--- src/rtl/snn_pkg.sv ---
// Types and helpers shared by the spiking-network controller and its input-side blocks.
package snn_pkg;

  localparam int SR_DEPTH_DEF = 16384;

  function automatic int idx_width(input int depth);
    return (depth > 1) ? $clog2(depth) : 1;
  endfunction

  localparam int IDXW = idx_width(SR_DEPTH_DEF);

  typedef struct packed {
    logic [IDXW-1:0] index;
  } spike_event_t;

  // Controller states, kept here so the controller and its feeders agree on one definition.
  typedef enum logic [1:0] {
    C_IDLE,
    C_PROC,
    C_ACCU
  } c_state;

endpackage

--- src/rtl/spike_event_fifo.sv ---
// Synchronous event FIFO with push/pop/flush and an occupancy count; the head output is masked to zero when empty.
module spike_event_fifo #(
  parameter int DEPTH = 8,
  parameter int W     = 14
) (
  input  logic                     clk,
  input  logic                     reset,
  input  logic                     flush,
  input  logic                     push,
  input  logic [W-1:0]             push_data,
  input  logic                     pop,
  output logic                     head_valid,
  output logic [W-1:0]             head_data,
  output logic [$clog2(DEPTH):0]   count,
  output logic                     full
);

  localparam int AW = $clog2(DEPTH);

  logic [W-1:0]  mem [DEPTH];
  logic [AW-1:0] wr_ptr;
  logic [AW-1:0] rd_ptr;
  logic          do_push;
  logic          do_pop;

  assign full       = (count == (AW+1)'(DEPTH));
  assign head_valid = (count != '0);
  assign do_push    = push && !full;
  assign do_pop     = pop && head_valid;
  assign head_data  = head_valid ? mem[rd_ptr] : '0;

  always_ff @(posedge clk) begin
    if (reset || flush) begin
      wr_ptr <= '0;
      rd_ptr <= '0;
      count  <= '0;
    end else begin
      if (do_push) wr_ptr <= wr_ptr + 1'b1;
      if (do_pop)  rd_ptr <= rd_ptr + 1'b1;
      case ({do_push, do_pop})
        2'b10:   count <= count + 1'b1;
        2'b01:   count <= count - 1'b1;
        default: count <= count;
      endcase
    end
  end

  // Storage is data only; validity comes from the pointers and count.
  always_ff @(posedge clk) begin
    if (do_push && !reset && !flush) mem[wr_ptr] <= push_data;
  end

endmodule

--- src/rtl/spike_event_arbiter.sv ---
// Round-robin arbitration of several spike sources into one buffered event stream for the network controller.
module spike_event_arbiter
  import snn_pkg::*;
#(
  parameter int NUM_REQ    = 4,
  parameter int SR_DEPTH   = SR_DEPTH_DEF,
  parameter int FIFO_DEPTH = 8
) (
  input  logic                                  clk,
  input  logic                                  reset,
  input  logic                                  flush,
  input  logic [NUM_REQ-1:0]                    req_valid,
  input  logic [NUM_REQ*idx_width(SR_DEPTH)-1:0] req_index,
  output logic [NUM_REQ-1:0]                    req_ready,
  output logic                                  input_occurred,
  output logic [idx_width(SR_DEPTH)-1:0]        input_index,
  input  logic                                  input_ack,
  output logic [$clog2(FIFO_DEPTH):0]           fifo_count,
  output logic [15:0]                           accepted_count
);

  localparam int IW = idx_width(SR_DEPTH);
  localparam int PW = (NUM_REQ > 1) ? $clog2(NUM_REQ) : 1;

  logic [PW-1:0] rr_ptr;
  logic [PW-1:0] grant_idx;
  logic          grant_any;
  logic          full;
  logic [IW-1:0] grant_data;
  int            cand;

  // Search from rr_ptr upward (mod NUM_REQ); the first pending requester wins.
  always_comb begin
    req_ready = '0;
    grant_idx = '0;
    grant_any = 1'b0;
    cand      = 0;
    if (!reset && !flush && !full) begin
      for (int i = 0; i < NUM_REQ; i++) begin
        cand = (int'(rr_ptr) + i) % NUM_REQ;
        if (!grant_any && req_valid[cand]) begin
          grant_any       = 1'b1;
          grant_idx       = PW'(cand);
          req_ready[cand] = 1'b1;
        end
      end
    end
  end

  assign grant_data = req_index[int'(grant_idx)*IW +: IW];

  always_ff @(posedge clk) begin
    if (reset) begin
      rr_ptr         <= '0;
      accepted_count <= '0;
    end else if (grant_any) begin
      rr_ptr         <= PW'((int'(grant_idx) + 1) % NUM_REQ);
      accepted_count <= accepted_count + 16'd1;
    end
  end

  spike_event_fifo #(
    .DEPTH (FIFO_DEPTH),
    .W     (IW)
  ) u_fifo (
    .clk        (clk),
    .reset      (reset),
    .flush      (flush),
    .push       (grant_any),
    .push_data  (grant_data),
    .pop        (input_ack),
    .head_valid (input_occurred),
    .head_data  (input_index),
    .count      (fifo_count),
    .full       (full)
  );

endmodule

--- config.mk ---
export PLATFORM = asap7
export DESIGN_NAME = spike_event_arbiter
export DESIGN_NICKNAME = d
export VERILOG_FILES = /design/src/rtl/snn_pkg.sv /design/src/rtl/spike_event_fifo.sv /design/src/rtl/spike_event_arbiter.sv
export SDC_FILE = /design/constraint.sdc
export NUM_CORES = 1
export LEC_CHECK = 0
export BUFFER_PORTS_ARGS = -buffer_cell BUFx2_ASAP7_75t_R
export CAP_MARGIN = 25
export CORE_MARGIN = 0.75
export CORE_UTILIZATION = 36
export CORNER = TC
export CTS_BUF_LIST = BUFx2_ASAP7_75t_R
export DETAILED_ROUTE_END_ITERATION = 10
export GPL_ROUTABILITY_DRIVEN = 0
export GPL_TIMING_DRIVEN = 1
export HOLD_SLACK_MARGIN = 3.0
export PLACE_DENSITY = 0.59
export RECOVER_POWER = 50
export SLEW_MARGIN = 20
export SYNTH_ARGS = -nofsm -noshare
export SYNTH_HDL_FRONTEND = slang
export SYNTH_HIERARCHICAL = 1
export SYNTH_MINIMUM_KEEP_SIZE = 0
export SYNTH_SLANG_ARGS = --single-unit
--- constraint.sdc ---
# times in ps, capacitances in fF
create_clock -name clk -period 450 [get_ports clk]
set_input_delay 67.5 -clock clk [delete_from_list [all_inputs] [get_ports clk]]
set_output_delay 67.5 -clock clk [all_outputs]
set_load 2 [all_outputs]
==> summary.md <==
| Metric | Value |
|---|---|
| Portion of total power attributed to combinational logic | 19.1% |
| Syn-to-layout area delta | 10.1% |
| Cell variety after synth | 36 |
| Clock Skew | ~8.6 ps |
| Synthesized flop and latch total | 143 |
| Initial Utilization | 36.2% |
| Start point of the worst hold path | flush |
| Total of fill cells in the finished design | 1,528 |
| Achievable clock frequency | 2330 MHz |
| Number of clock sinks | around 140 |
| Count of standard-cell rows | 64 |
| Vias in the first global route | ~6,700 |
| Vias/cell | between 6 and 7 |
| Clock latency on the worst-skew pair | ~88 ps |
| Period Utilization, post-route | a little over nine tenths |
| Actual transition at the worst max-transition pin | 145 ps |
| Cell count after synthesis | approximately 870 |
| Number of buffers added on ports | 102 |
| Max-slew violation count | 0 |
| Ys async rst share | 0% |
| Capture point of the worst reg-to-reg path | u_fifo/mem[2][9]$_DFFE_PP_ |
| Reported net switching power | about 0.00024 W |
| Layout Nets | 1,020 |
| Sequential fraction of the synthesis area | 38.5% |
| Static power due to leakage | approximately 110 nW |
| Synth top area share | just under 40% |
| Nets in the synthesized netlist | 931 |
| Antenna diode count | 0 |
| Global-route wire length before repair | 3.43 mm |
| Internal Pwr Total | about 0.00054 W |
| Clk root buf | BUFx2_ASAP7_75t_R |
| Normalized max-slew margin | between 50% and 60% |
| Htree depth | 4 |
| Drt first-iter violations | 216 |
| Clock tree from TritonCTS | built |
| WHS Path Cells | 3 |
| Result of the run | finished, final reports clean |
| Highest ir drop seen on vdd | roughly 1.6 mV |
| Sequential cell area | about 42 um2 |
| Number of top-level pins | just over 100 |
| Num CTS Buffers | 17 |
| Final routed wirelength across all metal layers | around 2.2 mm |
| Remaining global-route overflow | 0 |
| Req. time, crit path | ~380 ps |
| Final Setup Violations | 0 |
| Count of hold buffers inserted by post-cts repair | 0 |
| Arrival time worst endpoint | roughly 360 ps |
| Origin of the critical flop-to-flop path | u_fifo/count[1]$_SDFFE_PP0P_ |
| Routed length per placed instance | 2.02 um |
| Minimum clock period | ~430 ps |
| Number of synthesis warnings | 33 |
| WHS Endpoint | u_fifo/count[2]$_SDFFE_PP0P_ |
| Hold Path Class | input pin to flip-flop |
| Chip height | 18.8 um |
| Power Density | around 6500 mW/mm2 |
| PnR worst setup slack | between 20 and 25 ps |
| Clock-pin slew reported for the worst setup and hold paths after clock tree synthesis | roughly 41 ps |
| Full die area | 355 um2 |
| Synth Flop Type | DFFHQNx1_ASAP7_75t_R |
| Final Hold Viols | 0 |
| Capturing element type of the critical path | primary output |
| Kind of start point of the critical path | flip-flop |
| Setup TNS | 0 ps |
| Number of search-and-repair iterations in the first detailed-routing pass | 4 |
| Clock share of power | a little over a quarter |
| Worst Reg-to-Reg Cells | 10 |
| Max-cap viol count | 0 |
| Leading cell types by total area after synthesis | DFFHQNx1_ASAP7_75t_R 39%, NAND2x1_ASAP7_75t_R 9.9%, OA21x2_ASAP7_75t_R 7.1% |
| Switching Share | between 30% and 40% |
| Biggest fanout along the worst timing path | 29 |
| Unrepaired setup endpoints after global routing | no |
| Relative contribution of sequential cells to total power | 53.7% |
| Worst setup slack for register-to-register paths | 28 ps |
| Area used by multi-input combinational logic | around 57 um2 |
| DIE WIDTH | 18.8 um |
| Layout cell share with drive strength beyond 1 | 39.0% |
| Start-to-end type of the worst setup path | flip-flop to primary output |
| Post-Place Worst Slack | 25.7 ps |
| Number of routed nets with antenna violations | 0 |
| Cell area after technology mapping | around 110 um2 |
| Largest net degree at the start of global routing | 37 |
| Buffers from clock root to sink, at most | 2 |
| Global-route usage over all layers | about 7.5% |
| Core Footprint | 300 um2 |
| Overall via count from detail_route | 7,433 |
| Library cell occupying the most area in the post-synthesis netlist | DFFHQNx1_ASAP7_75t_R |
| Average cell area after synthesis | 0.125 um2 |
| Hpwl dp | about 1.4 mm |
| Total DRC errors in the routed layout | 0 |
## stage by stage
step                power (W)  util [%]  instances  instance area, um2  hold slack, ps
floorplan            0.000552         -        866                 108            63.8
global placement     0.000582      38.5       1056                 115            65.7
finish               0.000777      39.8       1096                 119            11.2
CTS                  0.000782      39.8       1094                 119            7.01
global route         0.000802      39.8       1096                 119            4.18
detailed placement   0.000582      38.5       1056                 115            65.3
## how the worst max path moves through the flow
| stage | from | end | slack [ps] | cells past startpoint |
|---|---|---|---|---|
| after global placement | u_fifo/count[1]$_SDFFE_PP0P_ | u_fifo/mem[7][10]$_DFFE_PP_ | 31 | 10 |
| after global routing | u_fifo/count[1]$_SDFFE_PP0P_ | req_ready[3] | 0.9 | 8 |
| after CTS | u_fifo/count[1]$_SDFFE_PP0P_ | req_ready[3] | 5 | 8 |
| after detailed placement | u_fifo/count[1]$_SDFFE_PP0P_ | u_fifo/mem[7][10]$_DFFE_PP_ | 26 | 10 |
| after floorplan | u_fifo/count[1]$_SDFFE_PP0P_ | u_fifo/mem[1][13]$_DFFE_PP_ | 67 | 11 |
| final | u_fifo/count[1]$_SDFFE_PP0P_ | req_ready[3] | 21 | 8 |
## cells in the mapped netlist (all sizes together) (8+ instances only)
| cell type | n |
|---|---|
| XNOR2 | 12 |
| OR3 | 36 |
| AO221 | 15 |
| OR4 | 8 |
| AO21 | 72 |
| BUF | 57 |
| NAND2 | 123 |
| AND3 | 30 |
| NOR2 | 59 |
| OA21 | 75 |
| OA211 | 60 |
| AND2 | 47 |
| DFFHQN | 143 |
| INV | 93 |
## cell usage in the layout, fill, tap and decap left out, types with 2 or more instances in the layout
master,n
OA21x2_ASAP7_75t_R,75
BUFx3_ASAP7_75t_R,14
INVx4_ASAP7_75t_R,2
NOR2x1_ASAP7_75t_R,59
AO221x1_ASAP7_75t_R,15
INVx5_ASAP7_75t_R,2
NAND2x1_ASAP7_75t_R,123
OR2x2_ASAP7_75t_R,7
INVx2_ASAP7_75t_R,3
AO21x2_ASAP7_75t_R,12
OR3x1_ASAP7_75t_R,36
OR5x1_ASAP7_75t_R,5
AND2x2_ASAP7_75t_R,46
BUFx2_ASAP7_75t_R,125
AO31x2_ASAP7_75t_R,2
OR4x1_ASAP7_75t_R,8
AND4x1_ASAP7_75t_R,3
AND3x1_ASAP7_75t_R,30
XNOR2x1_ASAP7_75t_R,2
AND5x1_ASAP7_75t_R,2
XNOR2x2_ASAP7_75t_R,10
INVx3_ASAP7_75t_R,4
CKINVDCx5p33_ASAP7_75t_R,3
OA211x2_ASAP7_75t_R,60
OAI21x1_ASAP7_75t_R,7
INVx6_ASAP7_75t_R,2
AOI21x1_ASAP7_75t_R,3
INVx1_ASAP7_75t_R,92
AO21x1_ASAP7_75t_R,60
DFFHQNx1_ASAP7_75t_R,141
BUFx6f_ASAP7_75t_R,3
## power groups by stage
stage               registers, W  clock network, W  logic [W]
floorplan               0.000434                 0   0.000118
global placement        0.000436                 0   0.000147
detailed placement      0.000436                 0   0.000147
CTS                     0.000418          0.000215   0.000150
global route            0.000419          0.000227   0.000156
finish                  0.000418          0.000211   0.000149
## sequential cells by signal (all words and copies together), names as in the netlist, named ones only
register,count
u_fifo/mem,112
accepted_count,16
u_fifo/count,4
u_fifo/rd_ptr,3
u_fifo/wr_ptr,3
rr_ptr,2
## cells by family after synthesis
| kind of cell | synth area share, % |
|---|---|
| simple gates | 26.7 |
| compound gates | 23.5 |
| flops | 38.5 |
| buf+inv | 9.22 |
| xor+xnor | 1.95 |
| fa+ha+maj | 0.189 |
## critical path, stage by stage, from the launching register on
cell	delay, ps
DFFHQNx2_ASAP7_75t_R	68
AND3x1_ASAP7_75t_R	23
AND2x2_ASAP7_75t_R	22
NOR3x1_ASAP7_75t_R	28
OAI21x1_ASAP7_75t_R	26
AOI21x1_ASAP7_75t_R	17
BUFx5_ASAP7_75t_R	38
AND2x2_ASAP7_75t_R	29
BUFx2_ASAP7_75t_R	21
## per-layer routing
metal | up-vias | routed length [um] | global-route usage (%) | share of wire, %
M7 | - | 0 | 0 | 0
M1 | 3078 | - | - | -
M4 | 50 | 155 | 2.52 | 7.0
M3 | 296 | 1010 | 14.3 | 46
M6 | 0 | 0 | 0 | 0
M2 | 4009 | 1010 | 18.3 | 46
M5 | 0 | 34 | 1.65 | 1.5
## cell type report
| type | count | share of cell area, % |
|---|---|---|
| multi-input combinational | 574 | 47.7 |
| sequential | 143 | 35.0 |
| timing repair buffer | 126 | 8.09 |
| inverter | 93 | 3.42 |
| tap | 128 | 3.13 |
| clock inverter | 15 | 1.66 |
| clock buffer | 17 | 1.04 |
## what timing repair did
item / 4_1_cts / 5_1_grt
cloned: 1 / 0
endpoints found under the setup margin: 9 / 1
setup buffers: 5 / 2
hold endpoints to repair: 0 / 0
resized for setup: 2 / 2
Power figures use the tool's default switching activity.
